==> src/rtl/seven_segment_scan_decoder.sv <==
`default_nettype none
// ============================================================================
//  Module      : seven_segment_scan_decoder
//  Description : Recovers a 4-digit BCD value and decimal points from a
//                multiplexed, active-low seven-segment scan bus. Each digit
//                select must be stable for STABLE_CYCLES samples before it
//                is accepted; a frame is published once all four digits
//                have been captured. Optional hex-letter decoding is enabled
//                by defining the macro SEG_DECODE_HEX_EN.
//  Revision    : 1.0  initial release
// ============================================================================
module seven_segment_scan_decoder #(
   parameter int STABLE_CYCLES = 4,
   parameter int SCAN_TIMEOUT  = 65535
) (
   input  logic        clk,
   input  logic        rst_n,
   input  logic [7:0]  seven_segment_data,
   input  logic [3:0]  seven_segment_enable,
   output logic [15:0] bcd_digits,
   output logic [3:0]  dp,
   output logic        frame_valid,
   output logic        decode_err
);

   localparam int                 c_TO_W    = $clog2(SCAN_TIMEOUT + 1);
   localparam logic [7:0]         c_STABLE  = 8'(STABLE_CYCLES);
   localparam logic [c_TO_W-1:0]  c_TO_LAST = c_TO_W'(SCAN_TIMEOUT - 1);
   localparam logic [c_TO_W-1:0]  c_TO_SAT  = c_TO_W'(SCAN_TIMEOUT);
   localparam logic [c_TO_W-1:0]  c_TO_ONE  = c_TO_W'(1);

   typedef enum logic [0:0] {
      SYNC    = 1'b0,
      COLLECT = 1'b1
   } state_t;

   // Segment pattern (active-high gfedcba) to digit; bit4 flags an unknown pattern.
   function automatic logic [4:0] seg_decode(input logic [6:0] seg);
      logic [4:0] v_res;
      case (seg)
         7'h3F:        v_res = {1'b0, 4'h0};
         7'h06:        v_res = {1'b0, 4'h1};
         7'h5B:        v_res = {1'b0, 4'h2};
         7'h4F:        v_res = {1'b0, 4'h3};
         7'h66:        v_res = {1'b0, 4'h4};
         7'h6D:        v_res = {1'b0, 4'h5};
         7'h7D:        v_res = {1'b0, 4'h6};
         7'h07, 7'h27: v_res = {1'b0, 4'h7};
         7'h7F:        v_res = {1'b0, 4'h8};
         7'h6F, 7'h67: v_res = {1'b0, 4'h9};
`ifdef SEG_DECODE_HEX_EN
         7'h77:        v_res = {1'b0, 4'hA};
         7'h7C:        v_res = {1'b0, 4'hB};
         7'h39:        v_res = {1'b0, 4'hC};
         7'h5E:        v_res = {1'b0, 4'hD};
         7'h79:        v_res = {1'b0, 4'hE};
         7'h71:        v_res = {1'b0, 4'hF};
`endif
         default:      v_res = {1'b1, 4'hF};
      endcase
      return v_res;
   endfunction

   // Input sample stage
   logic [7:0]        r_seg_s;
   logic [3:0]        r_en_s;
   // Run tracking
   logic [7:0]        r_seg_last;
   logic [3:0]        r_en_last;
   logic [7:0]        r_stab_cnt;
   // Frame assembly
   state_t            r_state;
   logic [3:0]        r_mask;
   logic [15:0]       r_shadow_val;
   logic [3:0]        r_shadow_dp;
   logic [c_TO_W-1:0] r_to_cnt;
   logic              r_load_pend;

   logic              w_sel;
   logic              w_blank;
   logic              w_illegal;
   logic              w_same;
   logic [1:0]        w_digit_idx;
   logic [7:0]        w_cnt_next;
   logic              w_accept;
   logic [3:0]        w_dec_val;
   logic              w_dec_unknown;
   logic              w_dp_lit;
   logic [3:0]        w_mask_next;

   // Register both bus inputs once; everything downstream works on this sample.
   always_ff @(posedge clk or negedge rst_n) begin
      if (!rst_n) begin
         r_seg_s <= 8'hFF;
         r_en_s  <= 4'hF;
      end else begin
         r_seg_s <= seven_segment_data;
         r_en_s  <= seven_segment_enable;
      end
   end

   // Classify the sampled enable, track run stability and decode the segments.
   always_comb begin
      w_sel       = 1'b0;
      w_digit_idx = 2'd0;
      case (r_en_s)
         4'b1110: begin w_sel = 1'b1; w_digit_idx = 2'd0; end
         4'b1101: begin w_sel = 1'b1; w_digit_idx = 2'd1; end
         4'b1011: begin w_sel = 1'b1; w_digit_idx = 2'd2; end
         4'b0111: begin w_sel = 1'b1; w_digit_idx = 2'd3; end
         default: ;
      endcase
      w_blank   = (r_en_s == 4'b1111);
      w_illegal = !w_sel && !w_blank;
      w_same    = (r_en_s == r_en_last) && (r_seg_s == r_seg_last);

      // A run restarts whenever the sample changes; the count holds at its limit.
      if (!w_sel) begin
         w_cnt_next = 8'd0;
      end else if (w_same && (r_stab_cnt != 8'd0)) begin
         w_cnt_next = (r_stab_cnt == c_STABLE) ? r_stab_cnt : r_stab_cnt + 8'd1;
      end else begin
         w_cnt_next = 8'd1;
      end

      // Accept exactly once per run: the first time the count hits the limit.
      w_accept = w_sel && (w_cnt_next == c_STABLE) &&
                 !(w_same && (r_stab_cnt == c_STABLE));

      {w_dec_unknown, w_dec_val} = seg_decode(~r_seg_s[6:0]);
      w_dp_lit    = ~r_seg_s[7];
      w_mask_next = r_mask | (4'b0001 << w_digit_idx);
   end

   // Remember the previous sample and the current run length.
   always_ff @(posedge clk or negedge rst_n) begin
      if (!rst_n) begin
         r_seg_last <= 8'hFF;
         r_en_last  <= 4'hF;
         r_stab_cnt <= 8'd0;
      end else begin
         r_seg_last <= r_seg_s;
         r_en_last  <= r_en_s;
         r_stab_cnt <= w_cnt_next;
      end
   end

   // Frame FSM: gather digits into the shadow, publish a complete frame one cycle later.
   always_ff @(posedge clk or negedge rst_n) begin
      if (!rst_n) begin
         r_state      <= SYNC;
         r_mask       <= 4'b0000;
         r_shadow_val <= 16'h0000;
         r_shadow_dp  <= 4'b0000;
         r_to_cnt     <= '0;
         r_load_pend  <= 1'b0;
         bcd_digits   <= 16'h0000;
         dp           <= 4'h0;
         frame_valid  <= 1'b0;
         decode_err   <= 1'b0;
      end else begin
         frame_valid <= r_load_pend;
         r_load_pend <= 1'b0;
         if (r_load_pend) begin
            bcd_digits <= r_shadow_val;
            dp         <= r_shadow_dp;
         end

         // Errors are reported independently of the frame state.
         decode_err <= w_illegal || (w_accept && w_dec_unknown);

         case (r_state)
            SYNC: begin
               r_to_cnt <= '0;
               if (w_accept && (w_digit_idx == 2'd0)) begin
                  r_shadow_val[3:0] <= w_dec_val;
                  r_shadow_dp[0]    <= w_dp_lit;
                  r_mask            <= 4'b0001;
                  r_state           <= COLLECT;
               end
            end
            COLLECT: begin
               if (w_accept) begin
                  r_to_cnt                                 <= '0;
                  r_shadow_val[{w_digit_idx, 2'b00} +: 4]  <= w_dec_val;
                  r_shadow_dp[w_digit_idx]                 <= w_dp_lit;
                  if (w_mask_next == 4'b1111) begin
                     r_load_pend <= 1'b1;
                     r_mask      <= 4'b0000;
                     r_state     <= SYNC;
                  end else begin
                     r_mask <= w_mask_next;
                  end
               end else if (r_to_cnt == c_TO_LAST) begin
                  // Scan stalled: drop the partial frame silently.
                  r_mask   <= 4'b0000;
                  r_to_cnt <= '0;
                  r_state  <= SYNC;
               end else if (r_to_cnt != c_TO_SAT) begin
                  r_to_cnt <= r_to_cnt + c_TO_ONE;
               end
            end
            default: begin
               r_state <= SYNC;
            end
         endcase
      end
   end

endmodule
`default_nettype wire

==> config.mk <==
export PLATFORM = asap7
export DESIGN_NAME = seven_segment_scan_decoder
export DESIGN_NICKNAME = d
export VERILOG_FILES = /design/src/rtl/seven_segment_scan_decoder.sv
export SDC_FILE = /design/constraint.sdc
export NUM_CORES = 1
export LEC_CHECK = 0
export BUFFER_PORTS_ARGS = -buffer_cell BUFx2_ASAP7_75t_R
export CORE_ASPECT_RATIO = 1.5
export CORE_MARGIN = 1.2
export CORE_UTILIZATION = 31
export CORNER = BC
export CTS_CLUSTER_SIZE = 14
export DETAILED_ROUTE_END_ITERATION = 8
export PLACE_DENSITY = 0.58
export SYNTH_ARGS = -nofsm -noshare
export SYNTH_HDL_FRONTEND = slang
export SYNTH_SLANG_ARGS = --single-unit
==> constraint.sdc <==
# times in ps, capacitances in fF
create_clock -name clk -period 380 [get_ports clk]
set_clock_uncertainty 5 [all_clocks]
set_input_delay 57 -clock clk [delete_from_list [all_inputs] [get_ports clk]]
set_output_delay 57 -clock clk [all_outputs]
set_load 1 [all_outputs]
==> asap7_excerpts/config.mk <==
# From asap7/config.mk (excerpt)
# The design's config.mk overrides what is set with ?=.
export DONT_USE_CELLS          = *x1p*_ASAP7* *xp*_ASAP7*
export DONT_USE_CELLS          += SDF* ICG*
export IO_PLACER_H             ?= M4
export IO_PLACER_V             ?= M5
export PLACE_DENSITY ?= 0.60
export MIN_ROUTING_LAYER       ?= M2
export MIN_CLK_ROUTING_LAYER   ?= M4
export MAX_ROUTING_LAYER       ?= M7
==> asap7_excerpts/tech.lef <==
# From asap7/lef/asap7_tech_1x_201209.lef (excerpt)
LAYER M1
  TYPE ROUTING ;
  DIRECTION VERTICAL ;
  PITCH 0.036 ;
  WIDTH 0.018 ;
END M1
LAYER M2
  TYPE ROUTING ;
  DIRECTION HORIZONTAL ;
  WIDTH 0.018 ;
  PITCH 0.045 0.036 ;
END M2
LAYER M3
  TYPE ROUTING ;
  DIRECTION VERTICAL ;
  PITCH 0.036 ;
  WIDTH 0.018 ;
END M3
LAYER M4
  TYPE ROUTING ;
  DIRECTION HORIZONTAL ;
  PITCH 0.048 ;
  WIDTH 0.024 ;
END M4
LAYER M5
  TYPE ROUTING ;
  DIRECTION VERTICAL ;
  PITCH 0.048 ;
  WIDTH 0.024 ;
END M5
LAYER M6
  TYPE ROUTING ;
  DIRECTION HORIZONTAL ;
  PITCH 0.064 ;
  WIDTH 0.032 ;
END M6
LAYER M7
  TYPE ROUTING ;
  DIRECTION VERTICAL ;
  PITCH 0.064 ;
  WIDTH 0.032 ;
  TYPE ROUTING ;
  DIRECTION VERTICAL ;
END M7
# From asap7/lef/asap7sc7p5t_28_R_1x_220121a.lef (excerpt)
SITE asap7sc7p5t
  CLASS CORE ;
  SIZE 0.054 BY 0.270 ;
END asap7sc7p5t
==> asap7_excerpts/setRC.tcl <==
# From asap7/setRC.tcl (excerpt)
# kohm/um and fF/um, for estimates until the routed wires are extracted.
set_layer_rc -layer M2 -resistance 4.62311E-02 -capacitance 1.84542E-01
set_layer_rc -layer M3 -resistance 3.63251E-02 -capacitance 1.53955E-01
set_layer_rc -layer M4 -resistance 2.03083E-02 -capacitance 1.89434E-01
set_layer_rc -layer M5 -resistance 1.93005E-02 -capacitance 1.71593E-01
set_layer_rc -layer M6 -resistance 1.18619E-02 -capacitance 1.76146E-01
set_layer_rc -layer M7 -resistance 1.25311E-02 -capacitance 1.47030E-01
set_wire_rc -signal -resistance 3.23151E-02 -capacitance 1.73323E-01
set_wire_rc -clock -resistance 5.13971E-02 -capacitance 1.44549E-01
==> asap7_excerpts/cells.lib <==
/* Parts of the Liberty data used for synthesis and timing (excerpt, values as in the source).
   Cells: for some kinds of gate, the type with the most total area after synthesis of the first
   run. It also covers part of the worst setup path after synthesis of the first run. Some of that
   path's arcs have their delay table, in full. Further tables are examples, with their first few
   index points only. All files have the units and conditions of the first. Everything else is left
   out. */
/* asap7/lib/NLDM/asap7sc7p5t_INVBUF_RVT_FF_nldm_220122.lib.gz */
library (asap7sc7p5t_INVBUF_RVT_FF_nldm_211120) {
  delay_model : table_lookup;
  capacitive_load_unit (1,ff);
  leakage_power_unit : "1pW";
  time_unit : "1ps";
  voltage_unit : "1V";
  nom_temperature : 0;
  nom_voltage : 0.77;
  operating_conditions (PVT_0P77V_0C) {
    process : 1;
    temperature : 0;
    voltage : 0.77;
  }
  lu_table_template (delay_template_7x7_x1) {
    variable_1 : input_net_transition;
    variable_2 : total_output_net_capacitance;
  }
  cell (BUFx3_ASAP7_75t_R) {
    area : 0.08748;
    pin (Y) {
      direction : output;
      function : "A";
      max_capacitance : 92.16;
      timing () {
        related_pin : "A";
        timing_sense : positive_unate;
        timing_type : combinational;
        cell_fall (delay_template_7x7_x1) {
          index_1 ("5, 10, 20, 40, 80, 160, 320");
          index_2 ("1.44, 2.88, 5.76, 11.52, 23.04, 46.08, 92.16");
          values ( \
            "12.1753, 13.7857, 16.5021, 21.2998, 30.376, 48.2728, 83.9723", \
            "13.7892, 15.4008, 18.1104, 22.91, 31.9999, 49.9048, 85.5989", \
            "16.8735, 18.4813, 21.196, 26.0084, 35.091, 52.977, 88.6855", \
            "21.4569, 23.1935, 26.0286, 30.9357, 40.0614, 57.9568, 93.6266", \
            "27.9178, 29.7985, 32.795, 37.8172, 47.0131, 64.9496, 100.498", \
            "36.7644, 38.8452, 42.1467, 47.4446, 56.6964, 74.5096, 110.114", \
            "49.6091, 51.953, 55.6697, 61.3955, 71.0156, 88.8578, 124.479" \
          );
        }
      }
    }
    pin (A) {
      direction : input;
      capacitance : 0.693513;
    }
  }
}
/* asap7/lib/NLDM/asap7sc7p5t_OA_RVT_FF_nldm_211120.lib.gz */
library (asap7sc7p5t_OA_RVT_FF_nldm_211120) {
  cell (OA21x2_ASAP7_75t_R) {
    area : 0.10206;
    leakage_power () {
      value : 118.393;
    }
    pin (Y) {
      direction : output;
      function : "(A1 * B) + (A2 * B)";
      max_capacitance : 92.16;
    }
    pin (A1) {
      direction : input;
      capacitance : 0.618357;
    }
    pin (A2) {
      direction : input;
      capacitance : 0.64849;
    }
    pin (B) {
      direction : input;
      capacitance : 0.636321;
    }
  }
}
/* asap7/lib/NLDM/asap7sc7p5t_SIMPLE_RVT_FF_nldm_211120.lib.gz */
library (asap7sc7p5t_SIMPLE_RVT_FF_nldm_250407) {
  lu_table_template (delay_template_7x7) {
    variable_1 : input_net_transition;
    variable_2 : total_output_net_capacitance;
  }
  cell (AND3x1_ASAP7_75t_R) {
    area : 0.08748;
    cell_leakage_power : 64.4823;
    leakage_power () {
      value : 64.4823;
    }
    pin (Y) {
      direction : output;
      function : "(A * B * C)";
      max_capacitance : 46.08;
    }
    pin (A) {
      direction : input;
      capacitance : 0.653322;
    }
    pin (B) {
      direction : input;
      capacitance : 0.612447;
    }
    pin (C) {
      direction : input;
      capacitance : 0.645417;
    }
  }
  cell (NAND2x1_ASAP7_75t_R) {
    area : 0.08748;
    cell_leakage_power : 73.0228;
    leakage_power () {
      value : 73.0228;
    }
    pin (Y) {
      direction : output;
      function : "(!A) + (!B)";
      max_capacitance : 46.08;
      timing () {
        related_pin : "B";
        timing_sense : negative_unate;
        timing_type : combinational;
        cell_rise (delay_template_7x7) {
          index_1 ("5, 10, 20, 40, 80, 160, 320");
          index_2 ("0.72, 1.44, 2.88, 5.76, 11.52, 23.04, 46.08");
          values ( \
            "6.22961, 8.31209, 12.2772, 19.9626, 35.14, 65.3641, 125.764", \
            "7.80387, 9.91639, 13.8902, 21.6295, 36.8554, 67.1283, 127.512", \
            "10.0462, 12.84, 17.2648, 25.0184, 40.2995, 70.6058, 131.058", \
            "13.3297, 16.99, 22.7989, 31.8865, 47.2529, 77.6117, 138.115", \
            "18.2496, 23.0692, 30.6842, 42.7136, 61.0688, 91.7357, 152.261", \
            "25.8527, 32.0535, 42.1948, 58.0262, 82.2779, 119.461, 180.477", \
            "38.1517, 46.3585, 59.5284, 80.5217, 112.785, 161.697, 236.168" \
          );
        }
      }
    }
    pin (A) {
      direction : input;
      capacitance : 1.07898;
    }
    pin (B) {
      direction : input;
      capacitance : 1.08055;
    }
  }
  cell (OR5x1_ASAP7_75t_R) {
    area : 0.11664;
    pin (Y) {
      direction : output;
      function : "(A) + (B) + (C) + (D) + (E)";
      max_capacitance : 46.08;
      timing () {
        related_pin : "D";
        timing_sense : positive_unate;
        timing_type : combinational;
        cell_fall (delay_template_7x7) {
          index_1 ("5, 10, 20, 40, 80, 160, 320");
          index_2 ("0.72, 1.44, 2.88, 5.76, 11.52, 23.04, 46.08");
          values ( \
            "31.0154, 34.1902, 39.3472, 47.8413, 62.5728, 89.858, 143.277", \
            "31.9488, 35.1254, 40.2692, 48.7728, 63.4906, 90.7866, 144.206", \
            "33.6021, 36.7786, 41.9195, 50.4247, 65.15, 92.4509, 145.871", \
            "36.3921, 39.5975, 44.7668, 53.2798, 68.0244, 95.3381, 148.739", \
            "40.2084, 43.5131, 48.8743, 57.6098, 72.5667, 99.9795, 153.383", \
            "46.3699, 49.8347, 55.3851, 64.3203, 79.5006, 107.21, 160.851", \
            "57.3596, 61.1592, 67.1435, 76.5934, 92.1576, 120.086, 173.673" \
          );
        }
      }
    }
    pin (A) {
      direction : input;
      capacitance : 0.56734;
    }
    pin (B) {
      direction : input;
      capacitance : 0.522478;
    }
    pin (C) {
      direction : input;
      capacitance : 0.520474;
    }
    pin (D) {
      direction : input;
      capacitance : 0.52088;
    }
    pin (E) {
      direction : input;
      capacitance : 0.561649;
    }
  }
}
/* asap7/lib/NLDM/asap7sc7p5t_SEQ_RVT_FF_nldm_220123.lib */
library (asap7sc7p5t_SEQ_RVT_FF_nldm_220123) {
  power_lut_template (passive_power_template_7x1) {
    variable_1 : input_transition_time;
  }
  cell (DFFASRHQNx1_ASAP7_75t_R) {
    area : 0.37908;
    leakage_power () {
      value : 190.671;
    }
    pin (QN) {
      direction : output;
      function : "IQN";
      max_capacitance : 46.08;
    }
    pin (CLK) {
      direction : input;
      capacitance : 0.503152;
      internal_power () {
        when : "(!D * !RESETN * !SETN * !QN)";
        rise_power (passive_power_template_7x1) {
          index_1 ("5, 10");
          values ( \
            "0.3345, 0.32966" \
          );
        }
      }
    }
    pin (D) {
      direction : input;
      capacitance : 0.623429;
    }
    pin (RESETN) {
      direction : input;
      capacitance : 0.802909;
    }
    pin (SETN) {
      direction : input;
      capacitance : 1.16446;
    }
    ff (IQN,IQNN) {
      clear : "!SETN";
      clocked_on : "CLK";
      next_state : "!D";
      preset : "!RESETN";
    }
  }
}
# Use of the excerpt's cells after synthesis of the first run
[synth_cells_by_type]
columns = ["cell", "n", "area_um2"]
rows = [
  ["DFFASRHQNx1", 96, 36.392],
  ["OA21x2", 46, 4.695],
  ["NAND2x1", 38, 3.324],
  ["AND3x1", 30, 2.624],
  ["OR5x1", 7, 0.816],
  ["BUFx3", 3, 0.262],
  ["other types (30)", 192, 18.852],
  ["all cells", 412, 66.966],
]

# Slew, load and delay along the worst setup path after synthesis of the first run
# OpenSTA, ideal clock, no wires.
[synth_path_start]
path_kind = "register -> register"
launch_clock_arrival_ps = 0.0
[synth_path_arcs]
columns = ["cell", "pins", "edge_in_out", "input_slew_ps", "fanout", "load_fF", "cell_delay_ps"]
rows = [
  ["DFFASRHQNx1", "CLK->QN", "rise->fall", 0.0, 6, 4.87, 51.9],
  ["OR5x1", "D->Y", "fall->fall", 36.3, 4, 2.90, 44.3],
  ["OR3x1", "C->Y", "fall->fall", 22.9, 1, 1.08, 24.0],
  ["XOR2x2", "B->Y", "fall->fall", 10.8, 2, 1.11, 19.6],
  ["AO221x1", "C->Y", "fall->fall", 7.8, 3, 1.56, 24.5],
  ["OR5x1", "C->Y", "fall->fall", 13.0, 1, 0.69, 31.1],
  ["BUFx3", "A->Y", "fall->fall", 11.2, 6, 4.68, 17.5],
  ["BUFx3", "A->Y", "fall->fall", 11.1, 10, 8.47, 20.7],
  ["NAND2x1", "B->Y", "fall->rise", 17.1, 1, 0.64, 9.1],
  ["OA21x2", "B->Y", "rise->rise", 12.9, 1, 0.62, 16.2],
]
[synth_path_end]
t_arrival_ps = 258.8
t_required_ps = 360.3
path_slack_ps = 101.5

==> flow_summary.json, run 1 <==
{
  "wl_m2_um": 400,
  "grt_max_degree": 48,
  "grt-ovfl-total": 0,
  "clock_latency_ps": 50,
  "timing.hold.ws_ps": 10.3,
  "hold_depth": 2,
  "hold_viol": 0,
  "grt_pass1_vias": 3916,
  "htreeDepth": 3,
  "path_clk_slew_ps": 22,
  "synthToLayoutAreaGrowth_pct": 17.3,
  "ys_seq_area_share_pct": 54.3,
  "start_kind": "flop",
  "status": "finished, final reports clean",
  "num_vias": 4003,
  "fp.dieH_um": 20.4,
  "r2r_end": "r_shadow_dp[2]",
  "grtUsageTotal_pct": 4.72,
  "vias_per_cell": 5.84,
  "holdCritStartpoint": "seven_segment_data[5]",
  "p_leak_nw": 36.2,
  "crit_fanout": 26,
  "drive_gt1_share_pct": 29.4,
  "fill_cells": 1029,
  "initial_core_util_pct": 31.5,
  "firstDrtPassIters": 2,
  "routabilityCongestion": 0.536,
  "yosys_warnings": 1,
  "cts_num_sinks": 96,
  "hpwlAfterDp_um": 818,
  "io_pins": 36,
  "final_antenna_net_count": 0,
  "dp_cells": 659,
  "io_buffers": 35,
  "drtIter0Drc": 70,
  "path_class": "reg -> reg",
  "slew_violations": 0,
  "wl_m3_um": 601,
  "rsz0062_at_grt": "false",
  "rr_startpoint": "r_stab_cnt[0]",
  "wl_mm": 1.08,
  "cts_buffers": 9,
  "nets": 564,
  "cp.arrival_ps": 349,
  "post_cts_resized": 0,
  "synth_area_um2": 67.0,
  "wl_per_cell_um": 1.58,
  "die_area_um2": 294,
  "timing.final.crit_period_ps": 309,
  "root_buffer": "BUFx4",
  "slowest_stage": "DFFASRHQNx1",
  "avgSynthCellArea_um2": 0.163,
  "relSlewSlack_pct": 39.4,
  "worstMarginPinSlew_ps": 194,
  "num_rows": 66,
  "final_cell_mix": "DFFASRHQNx1 (96), TIEHIx1 (96), BUFx2 (47), INVx1 (46), OA21x2 (46)",
  "yosys.area_share.adder_pct": 0.196,
  "ir_worst_vdd_v": 0.00200,
  "die_x_um": 14.4,
  "final_util_pct": 36.9,
  "cellPowerDensity_nw_per_um2": 6740,
  "worstPathCellList": "OR5x1, OR3x1, XOR2x2, AO221x1, OR5x1, BUFx3, OR2x2, OA21x2",
  "synth_compound_area_share_pct": 14.8,
  "r2r_cells": 8,
  "fin_crit_sh_pct": 81.3,
  "max_freq_mhz": 3240,
  "cpMostUsedCell": "OR5x1",
  "core_um2": 213,
  "final-instance-count-excl-fill": 686,
  "crit_path_end_kind": "flop",
  "drv_cap": 0,
  "min_path_type": "in -> reg",
  "worst-endpoint-required_ps": 420,
  "ff2ff_setup_slack_ps": 71,
  "synth-simple-area-share_pct": 18.5,
  "synth_xor_area_share_pct": 5.77,
  "whs_endpoint": "r_seg_s[5]",
  "synth_seq_cells": 96,
  "setup_viol": 0,
  "crit_path_max_incr_delay_ps": 59,
  "final_area_um2": 78.5,
  "grt_first_pass_wirelength_mm": 1.81,
  "synth_comb_area_leader": "simple AND/OR/NAND/NOR gates",
  "antenna-diode-count": 0,
  "dr_wl_m4_um": 45,
  "cts_tree": "built",
  "synthesis.instances": 412,
  "synth_cell_type_count": 36,
  "setup_tns_ps": 0,
  "placed_area_um2": 75.8,
  "cts_setup_buffers": 0,
  "cts_max_path_buffers": 2,
  "drc": 0
}
-- sequential cells by signal, indices dropped and copies added (netlist names) --
register      cells
r_seg_s           8
r_shadow_val     16
r_to_cnt         16
r_stab_cnt        8
r_state           1
r_mask            4
dp                4
r_shadow_dp       4
r_en_last         4
r_en_s            4
frame_valid       1
r_seg_last        8
decode_err        1
bcd_digits       16
r_load_pend       1
-- synth_stat cells, drive strengths merged --
master / count / area, um^2
AND4: 8 / 0.816
DFFASRHQN: 96 / 36.4
OA211: 2 / 0.233
OAI21: 21 / 2.45
AO22: 1 / 0.131
AO33: 1 / 0.146
AOI211: 4 / 0.700
MAJ: 1 / 0.131
AO32: 2 / 0.233
BUF: 19 / 2.10
NOR2: 10 / 0.933
AND2: 10 / 0.933
XNOR2: 14 / 2.25
AOI21: 3 / 0.350
AO221: 1 / 0.146
INV: 48 / 2.13
OR2: 11 / 0.962
AND5: 1 / 0.117
AO21: 8 / 0.700
OA21: 46 / 4.69
NAND2: 38 / 3.32
TIEHI: 1 / 0.0437
AND3: 30 / 2.62
OR3: 11 / 0.962
AOI22: 1 / 0.146
OR4: 4 / 0.408
XOR2: 10 / 1.62
NAND3: 3 / 0.481
OR5: 7 / 0.816
-- per-layer routing --
layer  global-route usage, %  part of all wire (%)  vias up
M4                      1.16                   4.2       30
M3                      10.7                    56      119
M7                         0                     0        -
M6                         0                     0        0
M1                         -                     -     1549
M5                      1.69                   3.1        0
M2                      9.35                    37     2305
-- report_power, final --
| part | total, mW | switching [mW] | internal [mW] |
|---|---|---|---|
| Clock | 0.236 | 0.127 | 0.109 |
| Sequential | 0.242 | 0.00742 | 0.234 |
| Combinational | 0.0512 | 0.0303 | 0.0209 |
| Total | 0.529 | 0.165 | 0.364 |
-- per-stage QoR --
stage          total power [mW]  worst slack, ps
2_1_floorplan             0.284              101
3_3_place_gp              0.297             80.1
3_5_place_dp              0.298             78.1
4_1_cts                   0.534             74.7
5_1_grt                   0.549             68.6
6_report                  0.529             71.2
-- worst max-delay path by stage --
stage                                end  cells after the start           from
after floorplan           r_shadow_dp[0]                      9  r_stab_cnt[0]
after global placement    r_shadow_dp[2]                      8  r_stab_cnt[0]
after detailed placement  r_shadow_dp[2]                      8  r_stab_cnt[0]
after CTS                 r_shadow_dp[2]                      8  r_stab_cnt[0]
after global routing      r_shadow_dp[2]                      8  r_stab_cnt[0]
final                     r_shadow_dp[2]                      8  r_stab_cnt[0]
-- final cells by class --
class	instances	area, um^2	area share [%]
Tap cell	132	3.85	4.90
Clock buffer	12	1.56	1.99
Sequential cell	96	36.4	46.3
Inverter	48	2.13	2.71
Clock inverter	3	0.262	0.334
Tie cell	96	4.20	5.35
Multi-Input combinational cell	248	26.3	33.5
Timing Repair Buffer	51	3.83	4.88
-- worst max-delay path: cells and delay by family (launching register included) --
family / cells / cell delay, ps
DFF: 1 / 59
and+or+nand+nor: 4 / 136
xor gates and xnor gates: 1 / 20
AOI/OAI and AO/OA: 2 / 44
buffers and inverters: 1 / 33
-- cells by family (layout without fill, tap and decap cells) --
logic type,Yosys count,in the layout
simple gates,133,133
buf+inv,67,114
fa+ha+maj,1,1
xor+xnor,24,24
flops,96,96
other cells,1,96
compound gates,90,90
-- what timing repair did --
action / in CTS / in global routing
hold buffers: 12 / 0
hold endpoints to repair: 12 / 0
setup endpoints to repair: 0 / 0
Note: power is estimated with default switching activity, not from simulation.
==> run 2, diff against run 1 <==
--- a/config.mk
+++ b/config.mk
@@ -5,6 +5,7 @@
 export SDC_FILE = /design/constraint.sdc
 export NUM_CORES = 1
 export LEC_CHECK = 0
+export ABC_AREA = 1
 export BUFFER_PORTS_ARGS = -buffer_cell BUFx2_ASAP7_75t_R
 export CORE_ASPECT_RATIO = 1.5
 export CORE_MARGIN = 1.2
==> constraint.sdc (replaced) <==
# times in ps, capacitances in fF
create_clock -name clk -period 310 [get_ports clk]
set_clock_uncertainty 5 [all_clocks]
set_input_delay 46.5 -clock clk [delete_from_list [all_inputs] [get_ports clk]]
set_output_delay 46.5 -clock clk [all_outputs]
set_load 1 [all_outputs]
==> run 2 against run 1 <==
Compared with the run above: cell area rose by 15%; first-iteration DRC count up 26%; clock-buffer cell count rose by 2; final cell count is 19% higher; critical endpoint is now r_mask[2]; largest power group is now the clock network; highest routed layer unchanged.
==> flow_summary.json, run 2 <==
{
  "crit_fanout": 12,
  "cp.arrival_ps": 329,
  "grt_pass1_vias": 4417,
  "synth_comb_area_leader": "simple AND/OR/NAND/NOR gates",
  "yosys.area_share.adder_pct": 0,
  "netlist.area_leader.share_pct": 48.8,
  "io_pins": 36,
  "die_area_um2": 322,
  "rsz0062_at_grt": "false",
  "root_buffer": "BUFx4",
  "synthTopCellsByArea": "DFFASRHQNx1 (49%), NAND2x1 (6.9%), NOR2x1 (6.9%)",
  "timing.final.crit_period_ps": 298,
  "slew_violations": 0,
  "cellPowerDensity_nw_per_um2": 7650,
  "cts_tree": "built",
  "final_cell_mix": "DFFASRHQNx1 (96), TIEHIx1 (96), INVx1 (83)",
  "drv_cap": 0,
  "cts_num_sinks": 96,
  "drive_gt1_share_pct": 25.2,
  "relSlewSlack_pct": 64.1,
  "synth_seq_cells": 96,
  "synth-main-ff-cell": "DFFASRHQNx1",
  "grt_first_pass_wirelength_mm": 2.10,
  "core_um2": 234,
  "grt_max_degree": 42,
  "reg_top3": "bcd_digits (16), r_shadow_val (16), r_to_cnt (16)",
  "min_path_type": "in -> async",
  "max_freq_mhz": 3360,
  "synth_xor_area_share_pct": 6.04,
  "ys_seq_area_share_pct": 48.8,
  "power.total_uw": 690,
  "routabilityCongestion": 0.541,
  "path_class": "reg -> reg",
  "worstMarginPinSlew_ps": 115,
  "cts_max_path_buffers": 2,
  "yosys.area.top_type": "DFFASRHQNx1",
  "hold_viol": 0,
  "initial_core_util_pct": 31.8,
  "status": "finished, final reports clean",
  "drtIter0Drc": 88,
  "nets": 688,
  "grt-ovfl-total": 0,
  "synthesis.instances": 498,
  "num_vias": 4471,
  "synth_area_um2": 74.6,
  "yosysMostFrequentCell": "DFFASRHQNx1",
  "htreeDepth": 3,
  "async_flop_share_pct": 100,
  "wl_mm": 1.25,
  "vias_per_cell": 5.47,
  "fp.dieH_um": 21.4,
  "path_clk_slew_ps": 21,
  "final_antenna_net_count": 0,
  "start_kind": "flop",
  "final_area_um2": 90.1,
  "clock_latency_ps": 49,
  "ir_worst_vdd_v": 0.00213,
  "avgSynthCellArea_um2": 0.150,
  "num_rows": 69,
  "setup_viol": 0,
  "antenna-diode-count": 0,
  "die_x_um": 15.1,
  "synth_compound_area_share_pct": 10.6,
  "yosys_warnings": 1,
  "hpwlAfterDp_um": 988,
  "firstDrtPassIters": 4,
  "p_leak_nw": 42.9,
  "fin_crit_sh_pct": 96.0,
  "setup_tns_ps": 0,
  "grtUsageTotal_pct": 5.03,
  "drc": 0,
  "crit_path_end_kind": "flop",
  "io_buffers": 35,
  "wl_per_cell_um": 1.53,
  "synthToLayoutAreaGrowth_pct": 20.8,
  "placed_area_um2": 85.7,
  "synth-simple-area-share_pct": 27.5,
  "worst-endpoint-required_ps": 341,
  "yosys-top-cells-count": "DFFASRHQNx1 (96), INVx1 (83), NAND2x1 (59), NOR2x1 (59), OAI21x1 (27)",
  "synth_cell_type_count": 36,
  "cts_buffers": 9
}
## run 2: worst max-delay path, stage by stage, from the launching register on
cell and delay, ps:
DFFASRHQNx1 51, BUFx3 19, NOR2x1 11, OAI21x1 13, OAI21x1 24, NAND2x2 17
INVx5 11, NAND2x1 14, AOI21x1 18, NOR2x2 17, NAND2x1 18, NOR2x2 22
INVx1 18, NAND2x2 11, OAI21x1 10
## run 2: what timing repair did
item                                    CTS  global route
endpoints found under the setup margin    0            18
endpoints found under the hold margin    12             1
hold buffers                             23             1
gates resized for setup                   0             0
setup buffers                             0             4
## run 2: path summary, 6_finish.rpt
check,startpoint,to,slack [ps],depth (start not counted)
setup / recovery,r_en_s[3],r_mask[2],12,14
setup reg to reg,r_en_s[3],r_mask[2],12,14
hold / removal,rst_n,r_to_cnt[8],5,1
hold reg to reg,r_mask[3],r_mask[3],35,1
max in group asynchronous,rst_n,r_seg_last[7],214,2
min in group clk,seven_segment_data[3],r_seg_s[3],12,3
## run 2: cell type report
| type | instances | area [um^2] |
|---|---|---|
| fill | 1177 | 144 |
| sequential | 96 | 36.4 |
| multi-input combinational | 302 | 32.9 |
| timing repair buffer | 79 | 6.17 |
| tie | 96 | 4.20 |
| inverter | 90 | 4.14 |
| tap | 138 | 4.02 |
| clock buffer | 14 | 1.85 |
| clock inverter | 2 | 0.408 |
## run 2: stage by stage
step	std cells	utilization, %	setup slack, ps	hold WS [ps]
floorplan	593	-	15.2	15.7
global placement	773	36.6	15.5	34.3
detailed placement	773	36.6	9.27	34.7
CTS	812	38.3	7.40	1.00
global route	817	38.4	0.196	2.31
finish	817	38.4	12.3	4.76
## run 2: logic make-up (layout without fill, tap and decap cells)
family,count (synthesis),in the layout
compound gates,76,76
xor+xnor,28,28
buf+inv,99,185
flops,96,96
other cells,1,96
simple gates,198,198
## run 2: layer usage
metal | vias to the layer above | track usage (%) | wire, um
M4 | 26 | 1.24 | 56
M3 | 130 | 11.4 | 703
M7 | - | 0 | 0
M5 | 0 | 1.60 | 26
M2 | 2520 | 10.0 | 463
M6 | 0 | 0 | 0
M1 | 1795 | - | -
## run 2: power by group
part / leakage, nW / internal (mW) / total, mW / switching (mW)
Sequential: 10.0 / 0.287 / 0.293 / 0.00586
Clock: 1.68 / 0.154 / 0.313 / 0.159
Combinational: 31.2 / 0.0311 / 0.0840 / 0.0528
==> run 3, diff against run 2 <==
--- a/config.mk
+++ b/config.mk
@@ -14,6 +14,7 @@
 export CTS_CLUSTER_SIZE = 14
 export DETAILED_ROUTE_END_ITERATION = 8
 export PLACE_DENSITY = 0.58
+export REMOVE_ABC_BUFFERS = 1
 export SYNTH_ARGS = -nofsm -noshare
 export SYNTH_HDL_FRONTEND = slang
 export SYNTH_SLANG_ARGS = --single-unit
==> run 3 against run 2 <==
Compared with the run above: wire length is 2.6% lower; die area stayed put; via count is 0.69% lower; largest power group is now registers; worst hold slack better by 7.5 ps; critical endpoint is now r_shadow_val[6]; sequential share of layout area is 0.27 points higher.
==> flow_summary.json, run 3 (same netlist as run 2, synthesis figures left out) <==
{
  "min_path_type": "in -> reg",
  "fp.dieH_um": 21.4,
  "status": "finished, final reports clean",
  "setup_viol": 0,
  "wl_m3_um": 696,
  "cts_buffers": 9,
  "drc": 0,
  "post-place-ws_ps": 8.79,
  "ff2ff_setup_slack_ps": 11,
  "wl_m2_um": 438,
  "rsz0062_at_grt": "false",
  "grt_pass1_vias": 4412,
  "post_cts_resized": 0,
  "cellPowerDensity_nw_per_um2": 7340,
  "worstMarginPinSlew_ps": 124,
  "core_um2": 234,
  "io_pins": 36,
  "relSlewSlack_pct": 61.1,
  "synthToLayoutAreaGrowth_pct": 20.0,
  "fill_cells": 1141,
  "initial_core_util_pct": 31.8,
  "cts_max_path_buffers": 2,
  "timing.final.crit_period_ps": 299,
  "nets": 686,
  "crit_fanout": 8,
  "r2r_cells": 12,
  "start_kind": "flop",
  "seqCellArea_um2": 36.4,
  "hpwlAfterDp_um": 961,
  "num_rows": 69,
  "cpMostUsedCell": "NAND2x2",
  "cts_tree": "built",
  "cp.arrival_ps": 330,
  "die_x_um": 15.1,
  "p_leak_nw": 42.7,
  "max_freq_mhz": 3350,
  "wl_per_cell_um": 1.49,
  "crit_path_max_incr_delay_ps": 56,
  "wl_mm": 1.22,
  "critPathLaunch": "r_en_s[3]",
  "crit_path_end_kind": "flop",
  "worstPathCellList": "XOR2x2, NOR2x1, NAND3x1, NOR3x2, NAND2x2, INVx4, NAND2x2, NOR2x2, NAND3x2, BUFx3, OAI21x1, NAND2x1",
  "slowest_stage": "DFFASRHQNx1",
  "hold_depth": 3,
  "routabilityCongestion": 0.540,
  "setup_tns_ps": 0,
  "ir_worst_vdd_v": 0.00304,
  "cts_num_sinks": 96,
  "die_area_um2": 322,
  "firstDrtPassIters": 3,
  "layout_setup_ws_ps": 11.3,
  "final_antenna_net_count": 0,
  "r2r_end": "r_shadow_val[6]",
  "num_vias": 4440,
  "htreeDepth": 3,
  "grtUsageTotal_pct": 4.96,
  "drtIter0Drc": 68,
  "cp_num_buf_inv": 2,
  "io_buffers": 35,
  "power.total_uw": 657,
  "whs_endpoint": "r_seg_s[5]",
  "final_util_pct": 38.2,
  "path_clk_slew_ps": 21,
  "worst-endpoint-required_ps": 341,
  "slew_violations": 0,
  "drv_cap": 0,
  "vias_per_cell": 5.45,
  "grt-ovfl-total": 0,
  "placed_area_um2": 85.5,
  "clock_latency_ps": 50,
  "fin_crit_sh_pct": 96.4,
  "antenna-diode-count": 0,
  "crit_family": "simple AND/OR/NAND/NOR gates",
  "drive_gt1_share_pct": 25.0,
  "final_area_um2": 89.5,
  "reg_top3": "bcd_digits (16), r_shadow_val (16), r_to_cnt (16)",
  "holdCritStartpoint": "seven_segment_data[5]",
  "final_cell_mix": "DFFASRHQNx1 (96), TIEHIx1 (96), INVx1 (83)",
  "hold_viol": 0,
  "path_class": "reg -> reg",
  "multi_input_area_um2": 32.9,
  "root_buffer": "BUFx4",
  "grt_max_degree": 48,
  "grt_first_pass_wirelength_mm": 2.06,
  "rr_startpoint": "r_en_s[3]",
  "dr_wl_m4_um": 50
}
[run 3: cell count changes in the layout (fill, tap and decap cells not counted), sizes merged]
cell,delta
INV,+4
BUF,-5
CKINVDC,-1
[run 3: through the flow]
stage                     hold slack (ps)  std cells
after floorplan                      15.7        584
after global placement               34.7        770
after detailed placement             34.3        770
after CTS                            9.51        810
after global routing                 7.58        815
final                                12.3        815
[run 3: worst max-delay path by stage]
stage | slack (ps) | end | cells past startpoint
after floorplan | 11 | r_shadow_dp[1] | 12
after global placement | 14 | r_mask[3] | 13
after detailed placement | 9 | r_mask[3] | 13
after CTS | 6 | r_mask[2] | 13
after global routing | 0.05 | r_shadow_val[6] | 13
final | 11 | r_shadow_val[6] | 12
[run 3: repair_timing]
action / CTS / global route
endpoints found under the hold margin: 12 / 0
endpoints found under the setup margin: 0 / 15
setup buffers: 0 / 5
hold buffers: 24 / 0
[run 3: final cells by class]
cell class,instances,area share (%)
Timing Repair Buffer,77,6.76
Tie cell,96,4.69
Multi-Input combinational cell,302,36.8
Clock buffer,11,1.48
Inverter,90,4.63
Clock inverter,5,0.505
Tap cell,138,4.50
Sequential cell,96,40.7
[run 3: tightest hold or removal path: cells and delay by family]
kind                   cells  cell delay [ps]
buffers and inverters      3               34
[run 3: power by group]
group | internal [mW] | switching [mW]
logic | 0.0296 | 0.0521
clock network | 0.117 | 0.165
registers | 0.287 | 0.00613
total | 0.433 | 0.223
[run 3: layer usage]
layer  up-vias  share of wire, %  global-route usage, %
M3         114                57                   11.3
M5           0               2.6                   1.77
M6           0                 0                      0
M4          23               4.1                   1.16
M7           -                 0                      0
M2        2511                36                   9.64
M1        1792                 -                      -
